## src/rtl/train_sequencer.sv

```systemverilog
// Route-step sequencer: walks Selector 0..15 on Y, dwells on timed steps 2..5, counts laps.
// Define TRAIN_SEQ_WATCHDOG_EN to build the WAIT watchdog and its FAULT state.
module train_sequencer #(
  parameter int unsigned DWELL_CYCLES = 1000,
  parameter int unsigned WDOG_CYCLES  = 100000
) (
  input  logic       CLK,
  input  logic       RST,
  input  logic       Start,
  input  logic       Stop,
  input  logic       Y,
  output logic [3:0] Selector,
  output logic       Enable,
  output logic       TIMER,
  output logic [7:0] Laps,
  output logic       Fault
);

  typedef enum logic [1:0] {IDLE, SETTLE, WAIT, FAULT} state_t;

  localparam logic [31:0] DWELL_LAST = 32'(DWELL_CYCLES - 1);

  state_t      state;
  logic [31:0] dwellCnt;
  logic        stopPend;
  logic        timedStep;

  assign timedStep = (Selector >= 4'd2) && (Selector <= 4'd5);

`ifdef TRAIN_SEQ_WATCHDOG_EN
  localparam logic [31:0] WDOG_LAST = 32'(WDOG_CYCLES - 1);
  logic [31:0] wdogCnt;
`else
  logic unusedWdogParam;
  assign unusedWdogParam = (WDOG_CYCLES == 0);
`endif

  always_ff @(posedge CLK or posedge RST) begin
    if (RST) begin
      state    <= IDLE;
      Selector <= '0;
      Laps     <= '0;
      dwellCnt <= '0;
      stopPend <= 1'b0;
`ifdef TRAIN_SEQ_WATCHDOG_EN
      wdogCnt  <= '0;
`endif
    end else begin
      case (state)
        IDLE: begin
          Selector <= '0;
          stopPend <= 1'b0;
          if (Start && !Stop) state <= SETTLE;
        end
        SETTLE: begin
          dwellCnt <= '0;
`ifdef TRAIN_SEQ_WATCHDOG_EN
          wdogCnt  <= '0;
`endif
          if (Stop) stopPend <= 1'b1;
          state <= WAIT;
        end
        WAIT: begin
          if (Y) begin
            // the lap is credited even when this advance ends the run
            if (Selector == 4'hF && Laps != 8'hFF) Laps <= Laps + 8'd1;
            if (stopPend || Stop) begin
              state    <= IDLE;
              Selector <= '0;
              stopPend <= 1'b0;
            end else begin
              state    <= SETTLE;
              Selector <= Selector + 4'd1;
            end
          end else begin
            if (Stop) stopPend <= 1'b1;
            if (timedStep && dwellCnt != DWELL_LAST) dwellCnt <= dwellCnt + 32'd1;
`ifdef TRAIN_SEQ_WATCHDOG_EN
            if (wdogCnt == WDOG_LAST) state <= FAULT;
            else wdogCnt <= wdogCnt + 32'd1;
`endif
          end
        end
        FAULT: begin
          if (Stop) begin
            state    <= IDLE;
            Selector <= '0;
            stopPend <= 1'b0;
          end
        end
        default: state <= IDLE;
      endcase
    end
  end

  assign Enable = (state == SETTLE) || (state == WAIT);
  assign TIMER  = (state == WAIT) && timedStep && (dwellCnt == DWELL_LAST);
`ifdef TRAIN_SEQ_WATCHDOG_EN
  assign Fault  = (state == FAULT);
`else
  assign Fault  = 1'b0;
`endif

endmodule
```

## config.mk

```make
export PLATFORM = ihp-sg13g2
export DESIGN_NAME = train_sequencer
export DESIGN_NICKNAME = d
export VERILOG_FILES = /design/src/rtl/train_sequencer.sv
export SDC_FILE = /design/constraint.sdc
export NUM_CORES = 1
export LEC_CHECK = 0
export BUFFER_PORTS_ARGS = -buffer_cell sg13g2_buf_4
export CAP_MARGIN = 30
export CORE_UTILIZATION = 40
export CTS_BUF_LIST = sg13g2_buf_4 sg13g2_buf_8 sg13g2_buf_16
export CTS_CLUSTER_DIAMETER = 150
export DETAILED_ROUTE_END_ITERATION = 7
export MAX_ROUTING_LAYER = Metal4
export PLACE_DENSITY_LB_ADDON = 0.2
export SETUP_SLACK_MARGIN = 0.02
export SYNTH_ARGS = -nofsm -noshare
export SYNTH_HDL_FRONTEND = slang
export SYNTH_SLANG_ARGS = --single-unit
```

## constraint.sdc

```tcl
create_clock -name CLK -period 3.5 [get_ports CLK]
set_input_delay 0.7 -clock CLK [delete_from_list [all_inputs] [get_ports CLK]]
set_output_delay 0.7 -clock CLK [all_outputs]
set_load 0.005 [all_outputs]
```

# ---- Word-level counts from Yosys, hierarchy flattened
# Cells that the tools add are included.
dict set report word_totals {
  register_bits 47
  latch_bits 0
  mem_bits_rw 0
  mem_bits_ro 0
  input_bits 5
  output_inout_bits 15
  n_memories 0
}
dict set report op_classes {
  add_sub_neg 3
  n_mul 0
  div_mod_pow 0
  n_lt_le_gt_ge 2
  n_eq_ne 13
  shift 0
  muxes 17
  bitwise 0
  reduce_logical 17
}
# cell n
set op_table {}
lappend op_table {{$mux 32} 2}
lappend op_table {{$pmux 32 s2} 1}
lappend op_table {{$add 32x1->32 const B} 1}
lappend op_table {{$eq 32x10->1 const B} 1}
lappend op_table {{$ne 32x10->1 const B} 1}
lappend op_table {{$mux 4} 3}
lappend op_table {{$pmux 4 s3} 1}
lappend op_table {{$reduce_and 3->1} 4}
lappend op_table {{$ne 2x2->1 const B} 5}
lappend op_table {{$add 8x1->8 const B} 1}
lappend op_table {{$ne 8x8->1 const B} 1}
lappend op_table {{$pmux 2 s4} 1}
lappend op_table {{$logic_and 1x1->1} 6}
lappend op_table {{$mux 2} 3}
lappend op_table {{$mux 1} 5}
lappend op_table {{$add 4x1->4 const B} 1}
lappend op_table {{$eq 2x2->1 const B} 2}
lappend op_table {{$eq 4x4->1 const B} 1}
lappend op_table {{$ge 4x2->1 const B} 1}
lappend op_table {{$le 4x3->1 const B} 1}
lappend op_table {{$pmux 1 s4} 1}
lappend op_table {{$ne 3x3->1 const B} 1}
lappend op_table {{$reduce_bool 3->1} 1}
lappend op_table {{$eq 2x1->1 const B} 1}
lappend op_table {{5 further kinds} 6}

# ---- Logic depth before layout (Yosys ltp)
# Gate-level depths: netlist of run 1.
dict set report depth {
  ltp_word 6
  mapped_depth 7
  depth_no_buf 5
}

# ---- Least setup slack after synthesis of run 1
# OpenSTA, ideal clock, no wires.
dict set report synth_timing {
  kind {register to output}
  from {reg dwellCnt[18]}
  to {out TIMER}
  arrival_time_ns 0.920
  slack_ns 1.880
  stages_incl_launch_ff 5
  n_path_buf 0
  cell_sequence {dfrbpq_1 > nor4_1 > nand4_1 > or4_1 > nor4_1}
}
dict set report synth_between {
  elab_chain_cells 2
}
# element line
set synth_rtl {}
lappend synth_rtl {{start, declared} 24} ;# logic [31:0] dwellCnt;
lappend synth_rtl {{start signal, assigned} 77} ;# if (timedStep && dwellCnt != DWELL_LAST) dwellCnt <= dwellCnt + 32'd1;
lappend synth_rtl {{$eq 32x10->1} 97} ;# assign TIMER = (state == WAIT) && timedStep && (dwellCnt == DWELL_LAST);
lappend synth_rtl {{$logic_and 1x1->1} 97}
lappend synth_rtl {{end, declared} 14} ;# output logic TIMER,
# Every way passes these cells.

# ---- Worst setup path in the final report of run 1
# Ends and elaborated chain as after synthesis.

==> results of run 1 <==
-- metal layers --
layer | global-route usage, % | share of wire [%]
Metal3 | 8.99 | 47
Metal2 | 13.6 | 52
Metal4 | 0 | 1.8
Metal5 | - | 0
-- cell families (layout without fill, tap and decap cells) --
kind of cell / count (synthesis) / count (layout)
AO/OA/AOI/OAI: 52 / 52
buffers and inverters: 32 / 62
flip-flops: 47 / 47
multiplexers: 14 / 14
XOR/XNOR: 11 / 11
other: 1 / 1
AND/OR/NAND/NOR: 147 / 147
-- state kept, by name, summed over array words and instances (netlist names) --
| name | flops |
|---|---|
| Selector | 4 |
| stopPend | 1 |
| dwellCnt | 32 |
| Laps | 8 |
| state | 2 |
-- final cells by class --
| class | count | share of cell area (%) |
|---|---|---|
| multi-input cells | 224 | 44.6 |
| inverters | 19 | 1.96 |
| repair buffers | 33 | 7.03 |
| clock buffers | 9 | 2.48 |
| tie cells | 1 | 0.138 |
| flip-flops and latches | 47 | 43.7 |
| clock inverters | 1 | 0.103 |
-- layout by cell type, fill, tap and decap left out, types with 9 or more instances in the layout --
master / synthesis / routed
mux2_1: 14 / 14
nor2_1: 25 / 25
buf_1: 8 / 15
o21ai_1: 31 / 31
buf_4: 0 / 27
nand4_1: 13 / 13
nor3_1: 9 / 9
nand3_1: 18 / 18
a21oi_1: 16 / 16
dfrbpq_1: 47 / 47
and2_1: 10 / 10
nand2_1: 24 / 24
inv_1: 19 / 20
or3_1: 10 / 10
-- worst min-delay path by stage --
stage / cells after the start / to / slack (ns)
after CTS: 1 / Laps[3]$_DFFE_PP0P_ / 0.31
after floorplan: 2 / dwellCnt[15]$_DFFE_PP0P_ / 0.28
final: 1 / Laps[3]$_DFFE_PP0P_ / 0.31
after detailed placement: 1 / Laps[3]$_DFFE_PP0P_ / 0.30
after global routing: 1 / Laps[3]$_DFFE_PP0P_ / 0.33
after global placement: 1 / Laps[3]$_DFFE_PP0P_ / 0.29
-- stage by stage --
step           instance area [µm²]  hold WS, ns
2_1_floorplan                 4860        0.276
3_3_place_gp                  5130        0.288
3_5_place_dp                  5130        0.295
6_report                      5270        0.305
4_1_cts                       5270        0.311
5_1_grt                       5270        0.331
-- power by group --
group	total [mW]	internal, mW	switching [mW]
Clock	0.211	0.0954	0.116
Sequential	0.750	0.739	0.0106
Combinational	0.0798	0.0275	0.0522
==> flow_metrics.env, run 1 <==
export IMPL_cp_required_ns=2.80
export IMPL_synth_yosys_seq_area_share_pct=47.4
export IMPL_antenna_cells=0
export IMPL_synth_compound_gate_area_share_pct=9.96
export IMPL_port_buffer_count=18
export IMPL_areaGrowthSynthToFinish_pct=8.28
export IMPL_drive_above_1_share_pct=9.58
export IMPL_worstPathMaxFanout=7
export IMPL_cts_root_buf="buf_4"
export IMPL_synth_xor_xnor_area_share_pct=3.28
export IMPL_gp_congestion=0.597
export IMPL_period_share_pct=61.4
export IMPL_capture_point_of_the_worst_path="TIMER"
export IMPL_post_cts_setup_buffers=0
export IMPL_first_pass_iters=4
export IMPL_drv_fanout=0
export IMPL_core_region_area_mm2=0.0116
export IMPL_placed_cells_incl_taps=324
export IMPL_power_leakage_nw=414
export IMPL_ff2ff_setup_slack_ns=1.84
export IMPL_rsz_0062_raised_after_global_routing="false"
export IMPL_achievable_frequency_mhz=465
export IMPL_tap_cells=0
export IMPL_crit_end_element="primary output"
export IMPL_cpPeakStageDelay_ns=0.30
export IMPL_finalCoreUtilization_pct=45.3
export IMPL_drt_drc_violations_left=0
export IMPL_route_vias_total=2230
export IMPL_setup_viol=0
export IMPL_synthesized_nets=309
export IMPL_dpl_worst_slack_ns=1.47
export IMPL_critical_path_cell_chain="nor4_1 -> nand4_1 -> or4_1 -> nor4_1 -> buf_4"
export IMPL_worst_pin_slew_ns=0.462
export IMPL_setup_cp_type="flip-flop to primary output"
export IMPL_cts_hold_buf=0
export IMPL_routedWlPerCell_um=24.0
export IMPL_clk_pin_slew_ns=0.04
export IMPL_syn_avg_cell_area_um2=16.0
export IMPL_global_route_overflow_total=0
export IMPL_cp_num_cells=5
export IMPL_post_synth_instance_area_mm2=0.00486
export IMPL_finalWirelength_um=8010
export IMPL_cp_top_family="simple AND/OR/NAND/NOR gates"
export IMPL_clock_sinks=47
export IMPL_finalMaxSlewViolations=0
export IMPL_finish_net_count=340
export IMPL_ioPinCount=20
export IMPL_run_status="complete, no violations"
export IMPL_synth_most_common_cell="dfrbpq_1"
export IMPL_placementRows=28
export IMPL_final_cells=334
export IMPL_cellPowerDensity_mw_per_mm2=198
export IMPL_postSynthCellCount=304
export IMPL_post_drt_via_cell_ratio=6.68
export IMPL_setup_worst_path_start_class="flip-flop"
export IMPL_regToRegEndpoint="dwellCnt[15]$_DFFE_PP0P_"
export IMPL_synth_comb_area_leader="simple AND/OR/NAND/NOR gates"
export IMPL_timing_final_crit_period_ns=2.15
export IMPL_grt_pass1_vias=2258
export IMPL_postSynth_topFlopCell="dfrbpq_1"
export IMPL_synth_area_leader_cell="dfrbpq_1"
export IMPL_critical_path_startpoint="dwellCnt[18]$_DFFE_PP0P_"
export IMPL_tritoncts_num_buffers=9
export IMPL_yosys_area_share_simple_pct=29.8
export IMPL_power_total_mw=1.04
export IMPL_drv_max_cap_violation_count=0
export IMPL_yosys_area_top_type_share_pct=47.4
export IMPL_worstHoldPathType="flip-flop to flip-flop"
export IMPL_final_setup_worst_slack_ns=1.35
export IMPL_metal3_routed_wl_um=3730
export IMPL_fp_dieArea_mm2=0.0211
export IMPL_vdd_ir_drop_max_uv=1560
export IMPL_postCtsResizedCells=0
export IMPL_final_setup_skew_ns=0.00659
export IMPL_max_slew_margin_rel_pct=81.6
export IMPL_aggregate_global_route_resource_usage_pct=7.67
export IMPL_grt_antenna_before_repair=0
export IMPL_routed_wl_metal4_um=148
export IMPL_drtIter0Drc=116
export IMPL_n_fill_cell=718
export IMPL_totalNegativeSetupSlack_ns=0
export IMPL_detail_route_wirelength_metal2_um=4130
export IMPL_ys_top_cells_by_area="dfrbpq_1 (47%), o21ai_1 (5.8%), mux2_1 (5.2%)"
export IMPL_synth_seq_cells=47
export IMPL_register_area_mm2=0.00230
export IMPL_clock_latency_on_the_worst_skew_pair_ns=0.23
export IMPL_clockBufferDepth=2
export IMPL_hp_start="Laps[3]$_DFFE_PP0P_"
export IMPL_area_of_combinational_cells_with_multiple_inputs_mm2=0.00235
export IMPL_yosys_warnings=1
export IMPL_cts_max_level=3
export IMPL_initial_core_util_pct=41.8
export IMPL_worst_endpoint_arrival_ns=1.45
export IMPL_critical_path_buf_inv_count=1
export IMPL_critical_path_most_common_cell="nor4_1"
export IMPL_die_y_um=145
export IMPL_synth_top_cells_by_count="dfrbpq_1 (47), o21ai_1 (31), nor2_1 (25)"
export IMPL_grt_pass1_wl_um=13600
export IMPL_post_synth_mux_area_share_pct=5.22
export IMPL_timing_reg2reg_worst_path_depth=8
export IMPL_antenna_nets_post_route=0
export IMPL_grt_max_degree=9
export IMPL_timing_critical_path_slowest_stage_cell="or4_1"
export IMPL_synth_distinct_cells=28
export IMPL_r2r_start="Selector[1]$_DFFE_PP0P_"
export IMPL_hold_violations=0
export IMPL_tritoncts_clock_tree="built"
export IMPL_chipWidth_um=145
export IMPL_dp_hpwl_um=6000
Note: power is estimated with default switching activity, not from simulation.
==> inputs of run 2 (changes only) <==
- clock period: 3.5 -> 2.1 ns (I/O delays scaled with it)
==> run 2 against run 1 <==
  * Final cell count grew 1.2%
  * Utilization increased by 0.27 points
  * Critical path type unchanged
  * Die area did not move
==> flow_metrics.env, run 2 (synthesis gave the netlist of run 1 again) <==
export IMPL_run_status="complete, no violations"
export IMPL_n_fill_cell=703
export IMPL_drv_fanout=0
export IMPL_post_cts_setup_buffers=0
export IMPL_drv_max_cap_violation_count=0
export IMPL_clk_pin_slew_ns=0.05
export IMPL_antenna_nets_post_route=0
export IMPL_timing_critical_path_slowest_stage_cell="or4_1"
export IMPL_worst_endpoint_arrival_ns=1.44
export IMPL_largestRegisters="dwellCnt x32, Laps x8, Selector x4"
export IMPL_cp_top_family="simple AND/OR/NAND/NOR gates"
export IMPL_period_share_pct=88.7
export IMPL_aggregate_global_route_resource_usage_pct=7.78
export IMPL_globalRoutemetal3Util_pct=8.49
export IMPL_gp_congestion=0.595
export IMPL_worst_hold_path_num_cells=1
export IMPL_worstPathMaxFanout=4
export IMPL_grt_metal4_usage_pct=0
export IMPL_port_buffer_count=18
export IMPL_rsz_0062_raised_after_global_routing="false"
export IMPL_power_leakage_nw=417
export IMPL_grt_pass1_wl_um=13700
export IMPL_finish_net_count=344
export IMPL_critical_path_buf_inv_count=1
export IMPL_routedWlPerCell_um=24.5
export IMPL_max_slew_margin_rel_pct=86.8
export IMPL_tritoncts_num_buffers=9
export IMPL_mostFrequentLayoutCells="dfrbpq_1 (47), o21ai_1 (31), buf_4 (27), nor2_1 (25), nand2_1 (24)"
export IMPL_setup_worst_path_start_class="flip-flop"
export IMPL_cp_num_cells=5
export IMPL_cts_hold_buf=0
export IMPL_cts_root_buf="buf_4"
export IMPL_initial_core_util_pct=41.8
export IMPL_timing_final_crit_period_ns=1.86
export IMPL_hold_violations=0
export IMPL_vdd_ir_drop_max_uv=2960
export IMPL_post_drt_via_cell_ratio=6.66
export IMPL_tap_cells=0
export IMPL_placementRows=28
export IMPL_dp_hpwl_um=6290
export IMPL_drtIter0Drc=113
export IMPL_grt_pass1_vias=2210
export IMPL_finalMaxSlewViolations=0
export IMPL_clock_latency_on_the_worst_skew_pair_ns=0.23
export IMPL_setup_cp_type="flip-flop to primary output"
export IMPL_cp_required_ns=1.68
export IMPL_achievable_frequency_mhz=537
export IMPL_areaGrowthSynthToFinish_pct=8.92
export IMPL_cpPeakStageDelay_ns=0.30
export IMPL_fp_dieArea_mm2=0.0211
export IMPL_worstHoldPathType="flip-flop to flip-flop"
export IMPL_grt_antenna_before_repair=0
export IMPL_final_setup_skew_ns=0.00765
export IMPL_worst_pin_slew_ns=0.332
export IMPL_mostFrequentLayoutCell="dfrbpq_1"
export IMPL_cellPowerDensity_mw_per_mm2=327
export IMPL_chipWidth_um=145
export IMPL_clock_sinks=47
export IMPL_global_route_track_usage_on_metal2_pct=14.6
export IMPL_crit_end_element="primary output"
export IMPL_tritoncts_clock_tree="built"
export IMPL_dpl_worst_slack_ns=0.483
export IMPL_drt_drc_violations_left=0
export IMPL_grt_max_degree=9
export IMPL_cts_max_level=3
export IMPL_drive_above_1_share_pct=9.76
export IMPL_first_pass_iters=4
export IMPL_antenna_cells=0
export IMPL_largest_register_by_flop_count="dwellCnt"
export IMPL_route_vias_total=2250
export IMPL_critical_path_most_common_cell="nor4_1"
export IMPL_largest_register_ffs=32
export IMPL_die_y_um=145
export IMPL_ioPinCount=20
export IMPL_global_route_peak_usage_layer="Metal2"
export IMPL_totalNegativeSetupSlack_ns=0
export IMPL_critical_path_cell_chain="nor4_1 -> nand4_1 -> or4_1 -> nor4_1 -> buf_4"
export IMPL_setup_viol=0
export IMPL_final_setup_worst_slack_ns=0.236
export IMPL_finalWirelength_um=8280
export IMPL_postCtsResizedCells=0
export IMPL_global_route_overflow_total=0
export IMPL_timing_reg2reg_worst_path_depth=5
export IMPL_clockBufferDepth=2
export IMPL_core_region_area_mm2=0.0116
==> run 2: changes by cell type in the layout (fill, tap and decap cells not counted), sizes merged <==
| cell | before | now |
|---|---|---|
| buf | 42 | 46 |
==> run 2: report_power, final <==
group	switching, mW	internal, mW
sequential	0.0179	1.23
clock	0.189	0.159
combinational	0.0868	0.0482
==> run 2: worst paths after layout <==
check | startpoint | slack (ns) | endpoint
setup / recovery | dwellCnt[22]$_DFFE_PP0P_ | 0.24 | TIMER
hold / removal | Laps[3]$_DFFE_PP0P_ | 0.30 | Laps[3]$_DFFE_PP0P_
setup reg to reg | dwellCnt[12]$_DFFE_PP0P_ | 0.64 | dwellCnt[31]$_DFFE_PP0P_
hold reg to reg | Laps[3]$_DFFE_PP0P_ | 0.30 | Laps[3]$_DFFE_PP0P_
max in group asynchronous | RST | 1.10 | Selector[3]$_DFFE_PP0P_
min in group asynchronous | RST | 0.48 | Laps[5]$_DFFE_PP0P_
==> run 2: metrics by stage <==
step | total power, mW | cells | hold slack [ns] | util, % | cell area (µm²)
after floorplan | 1.35 | 304 | 0.276 | - | 4860
after global placement | 1.40 | 328 | 0.289 | 44.4 | 5160
after detailed placement | 1.40 | 328 | 0.294 | 44.4 | 5160
after CTS | 1.75 | 338 | 0.315 | 45.5 | 5300
after global routing | 1.80 | 338 | 0.307 | 45.5 | 5300
final | 1.73 | 338 | 0.302 | 45.5 | 5300
==> run 2: layout make-up <==
cell class                 count  area (µm²)  share of cell area [%]
inverter                      19         103                    1.95
tie                            1        7.26                   0.137
clock inverter                 1        5.44                   0.103
sequential                    47        2300                    43.5
timing repair buffer          37         401                    7.57
multi-input combinational    224        2350                    44.3
clock buffer                   9         131                    2.47
==> run 2: metal layers <==
| layer | up-vias | part of all wire [%] | routed length [µm] |
|---|---|---|---|
| Metal1 | 1180 | - | - |
| Metal2 | 1027 | 53 | 4420 |
| Metal3 | 43 | 44 | 3610 |
| Metal4 | 0 | 3.0 | 249 |
| Metal5 | - | 0 | 0 |
==> inputs of run 3 (changes only) <==
- ABC_AREA: default -> 1
==> run 3 against run 2 <==
  * Wire length decreased by 16%
  * Register-to-register slack got worse by 0.28 ns
  * Sequential power increased by 5%
  * Clock skew decreased by 0.0036 ns
  * Combinational power increased by 130%
  * Count of clock-buffer cells in the layout unchanged
  * Global-route usage decreased by 0.59 points
  * Sequential share of layout area increased by 3.8 points
  * Largest power group unchanged
==> flow_metrics.env, run 3 <==
export IMPL_synth_area_leader_cell="dfrbpq_1"
export IMPL_ys_top_cells_by_area="dfrbpq_1 (52%), nor2_1 (7.4%), nand2_1 (6.6%)"
export IMPL_global_route_overflow_total=0
export IMPL_antenna_cells=0
export IMPL_endpoint_of_the_worst_hold_path="dwellCnt[23]$_DFFE_PP0P_"
export IMPL_mostFrequentLayoutCells="inv_1 (48), dfrbpq_1 (47), nor2_1 (45), nand2_1 (39), buf_4 (27)"
export IMPL_critical_path_buf_inv_count=5
export IMPL_mostFrequentLayoutCell="inv_1"
export IMPL_cts_max_level=3
export IMPL_switching_share_pct=21.6
export IMPL_drt_drc_violations_left=0
export IMPL_worstHoldPathType="flip-flop to flip-flop"
export IMPL_final_cells=342
export IMPL_cts_hold_buf=0
export IMPL_postCtsResizedCells=0
export IMPL_timing_reg2reg_worst_path_depth=12
export IMPL_max_slew_margin_rel_pct=89.3
export IMPL_final_setup_skew_ns=0.00409
export IMPL_initial_core_util_pct=41.4
export IMPL_hold_violations=0
export IMPL_finalWirelength_um=6960
export IMPL_power_leakage_nw=381
export IMPL_cp_required_ns=2.20
export IMPL_areaGrowthSynthToFinish_pct=10.1
export IMPL_cp_num_cells=12
export IMPL_cp_top_family="simple AND/OR/NAND/NOR gates"
export IMPL_worstPathMaxFanout=8
export IMPL_grt_max_degree=9
export IMPL_synth_yosys_seq_area_share_pct=52.0
export IMPL_timing_hold_ws_ns=0.294
export IMPL_synth_top_cells_by_count="dfrbpq_1 (47), inv_1 (47), nor2_1 (45)"
export IMPL_global_route_peak_usage_layer="Metal2"
export IMPL_post_synth_instance_area_mm2=0.00443
export IMPL_worst_pin_slew_ns=0.267
export IMPL_yosys_warnings=1
export IMPL_timing_critical_path_slowest_stage_cell="buf_1"
export IMPL_die_y_um=140
export IMPL_antenna_nets_post_route=0
export IMPL_tritoncts_clock_tree="built"
export IMPL_port_buffer_count=18
export IMPL_crit_end_element="flip-flop"
export IMPL_clock_latency_on_the_worst_skew_pair_ns=0.22
export IMPL_chipWidth_um=140
export IMPL_power_total_mw=1.96
export IMPL_run_status="complete, no violations"
export IMPL_first_pass_iters=4
export IMPL_grt_pass1_vias=2103
export IMPL_power_report_internal_total_mw=1.54
export IMPL_synth_seq_cells=47
export IMPL_setup_viol=0
export IMPL_route_vias_total=1969
export IMPL_clockBufferDepth=2
export IMPL_largest_register_ffs=32
export IMPL_hp_start="dwellCnt[23]$_DFFE_PP0P_"
export IMPL_combinationalPowerShare_pct=15.9
export IMPL_cpPeakStageDelay_ns=0.20
export IMPL_routedWlPerCell_um=20.3
export IMPL_postSynth_topFlopCell="dfrbpq_1"
export IMPL_timing_final_crit_period_ns=1.74
export IMPL_metal3_routed_wl_um=3140
export IMPL_largestRegisters="dwellCnt x32, Laps x8, Selector x4"
export IMPL_clock_sinks=47
export IMPL_post_drt_via_cell_ratio=5.76
export IMPL_critical_path_cell_chain="inv_1 -> nor2_1 -> inv_1 -> nor2_1 -> inv_1 -> nor2_1 -> nand2_1 -> nand2_2 -> buf_1 -> buf_1 -> nand3_1 -> o21ai_1"
export IMPL_achievable_frequency_mhz=574
export IMPL_globalRoutemetal3Util_pct=8.49
export IMPL_aggregate_global_route_resource_usage_pct=7.20
export IMPL_grt_metal4_usage_pct=0
export IMPL_largest_register_by_flop_count="dwellCnt"
export IMPL_rsz_0062_raised_after_global_routing="false"
export IMPL_p_seq_share_pct=66.6
export IMPL_grt_antenna_before_repair=0
export IMPL_grt_pass1_wl_um=11700
export IMPL_dpl_cell_area_mm2=0.00473
export IMPL_dp_hpwl_um=5490
export IMPL_ioPinCount=20
export IMPL_placementRows=27
export IMPL_finalMaxSlewViolations=0
export IMPL_r2r_start="state[1]$_DFFE_PP0P_"
export IMPL_drtIter0Drc=124
export IMPL_period_share_pct=83.0
export IMPL_setup_worst_path_start_class="flip-flop"
export IMPL_routed_wl_metal4_um=104
export IMPL_cts_root_buf="buf_4"
export IMPL_global_route_track_usage_on_metal2_pct=12.7
export IMPL_worst_endpoint_arrival_ns=1.84
export IMPL_postSynthCellCount=307
export IMPL_tap_cells=0
export IMPL_syn_avg_cell_area_um2=14.4
export IMPL_regToRegEndpoint="dwellCnt[14]$_DFFE_PP0P_"
export IMPL_synth_distinct_cells=24
export IMPL_drv_max_cap_violation_count=0
export IMPL_finish_net_count=348
export IMPL_synthesized_nets=312
export IMPL_clockPowerShare_pct=17.5
export IMPL_worst_hold_path_num_cells=2
export IMPL_final_cell_area_mm2=0.00487
export IMPL_drv_fanout=0
export IMPL_clk_pin_slew_ns=0.05
export IMPL_gp_congestion=0.640
export IMPL_detail_route_wirelength_metal2_um=3720
export IMPL_setup_cp_type="flip-flop to flip-flop"
export IMPL_core_region_area_mm2=0.0107
export IMPL_tritoncts_num_buffers=9
export IMPL_net_switching_power_mw=0.424
export IMPL_vdd_ir_drop_max_uv=3600
export IMPL_placed_cells_incl_taps=332
export IMPL_post_cts_setup_buffers=0
export IMPL_totalNegativeSetupSlack_ns=0
export IMPL_ff2ff_setup_slack_ns=0.36
export IMPL_yosys_area_top_type_share_pct=52.0
export IMPL_fp_dieArea_mm2=0.0197
export IMPL_drive_above_1_share_pct=12.0
export IMPL_cellPowerDensity_mw_per_mm2=403
## run 3: cell type report
class,instances,area (µm²)
multi-input cells,207,1820
clock buffers,9,131
fillers,647,5810
flip-flops and latches,47,2300
tie cells,1,7.26
clock inverters,1,5.44
repair buffers,30,348
inverters,47,256
## run 3: routing by layer
layer   vias to the layer above  share of wire [%]
Metal2                      857                 53
Metal4                        0                1.5
Metal1                     1091                  -
Metal3                       21                 45
Metal5                        -                  0
## run 3: power groups by stage
| stage | registers (mW) | logic [mW] | clock network [mW] |
|---|---|---|---|
| floorplan | 1.32 | 0.206 | 0 |
| global route | 1.31 | 0.357 | 0.395 |
| global placement | 1.32 | 0.305 | 0 |
| CTS | 1.31 | 0.314 | 0.358 |
| finish | 1.31 | 0.312 | 0.343 |
| detailed placement | 1.32 | 0.313 | 0 |
## run 3: how the worst max path moves through the flow
stage | start | to
global placement | state[1]$_DFFE_PP0P_ | dwellCnt[15]$_DFFE_PP0P_
floorplan | RST | Laps[0]$_DFFE_PP0P_
global route | state[1]$_DFFE_PP0P_ | dwellCnt[14]$_DFFE_PP0P_
finish | state[1]$_DFFE_PP0P_ | dwellCnt[14]$_DFFE_PP0P_
detailed placement | state[1]$_DFFE_PP0P_ | dwellCnt[14]$_DFFE_PP0P_
CTS | state[1]$_DFFE_PP0P_ | dwellCnt[14]$_DFFE_PP0P_
## run 3: cell families (layout without fill, tap and decap cells)
family / count (synthesis) / in the layout / share of synthesized area, %
compound gates: 45 / 45 / 9.35
xor+xnor: 5 / 5 / 1.64
buf+inv: 52 / 87 / 6.72
flops: 47 / 47 / 52.0
other cells: 1 / 1 / 0.164
simple gates: 157 / 157 / 30.1
## run 3: worst reg2reg max path: cells and delay by family (launching register included)
family,cells,stage delay (ns)
flops,1,0.19
compound gates,1,0.05
simple gates,6,0.73
buf+inv,5,0.64
## run 3: per-stage QoR
| stage | utilization [%] | setup WS, ns |
|---|---|---|
| floorplan | - | 0.651 |
| global placement | 44.3 | 0.420 |
| global route | 45.6 | 0.0919 |
| CTS | 45.6 | 0.266 |
| finish | 45.6 | 0.357 |
| detailed placement | 44.3 | 0.282 |
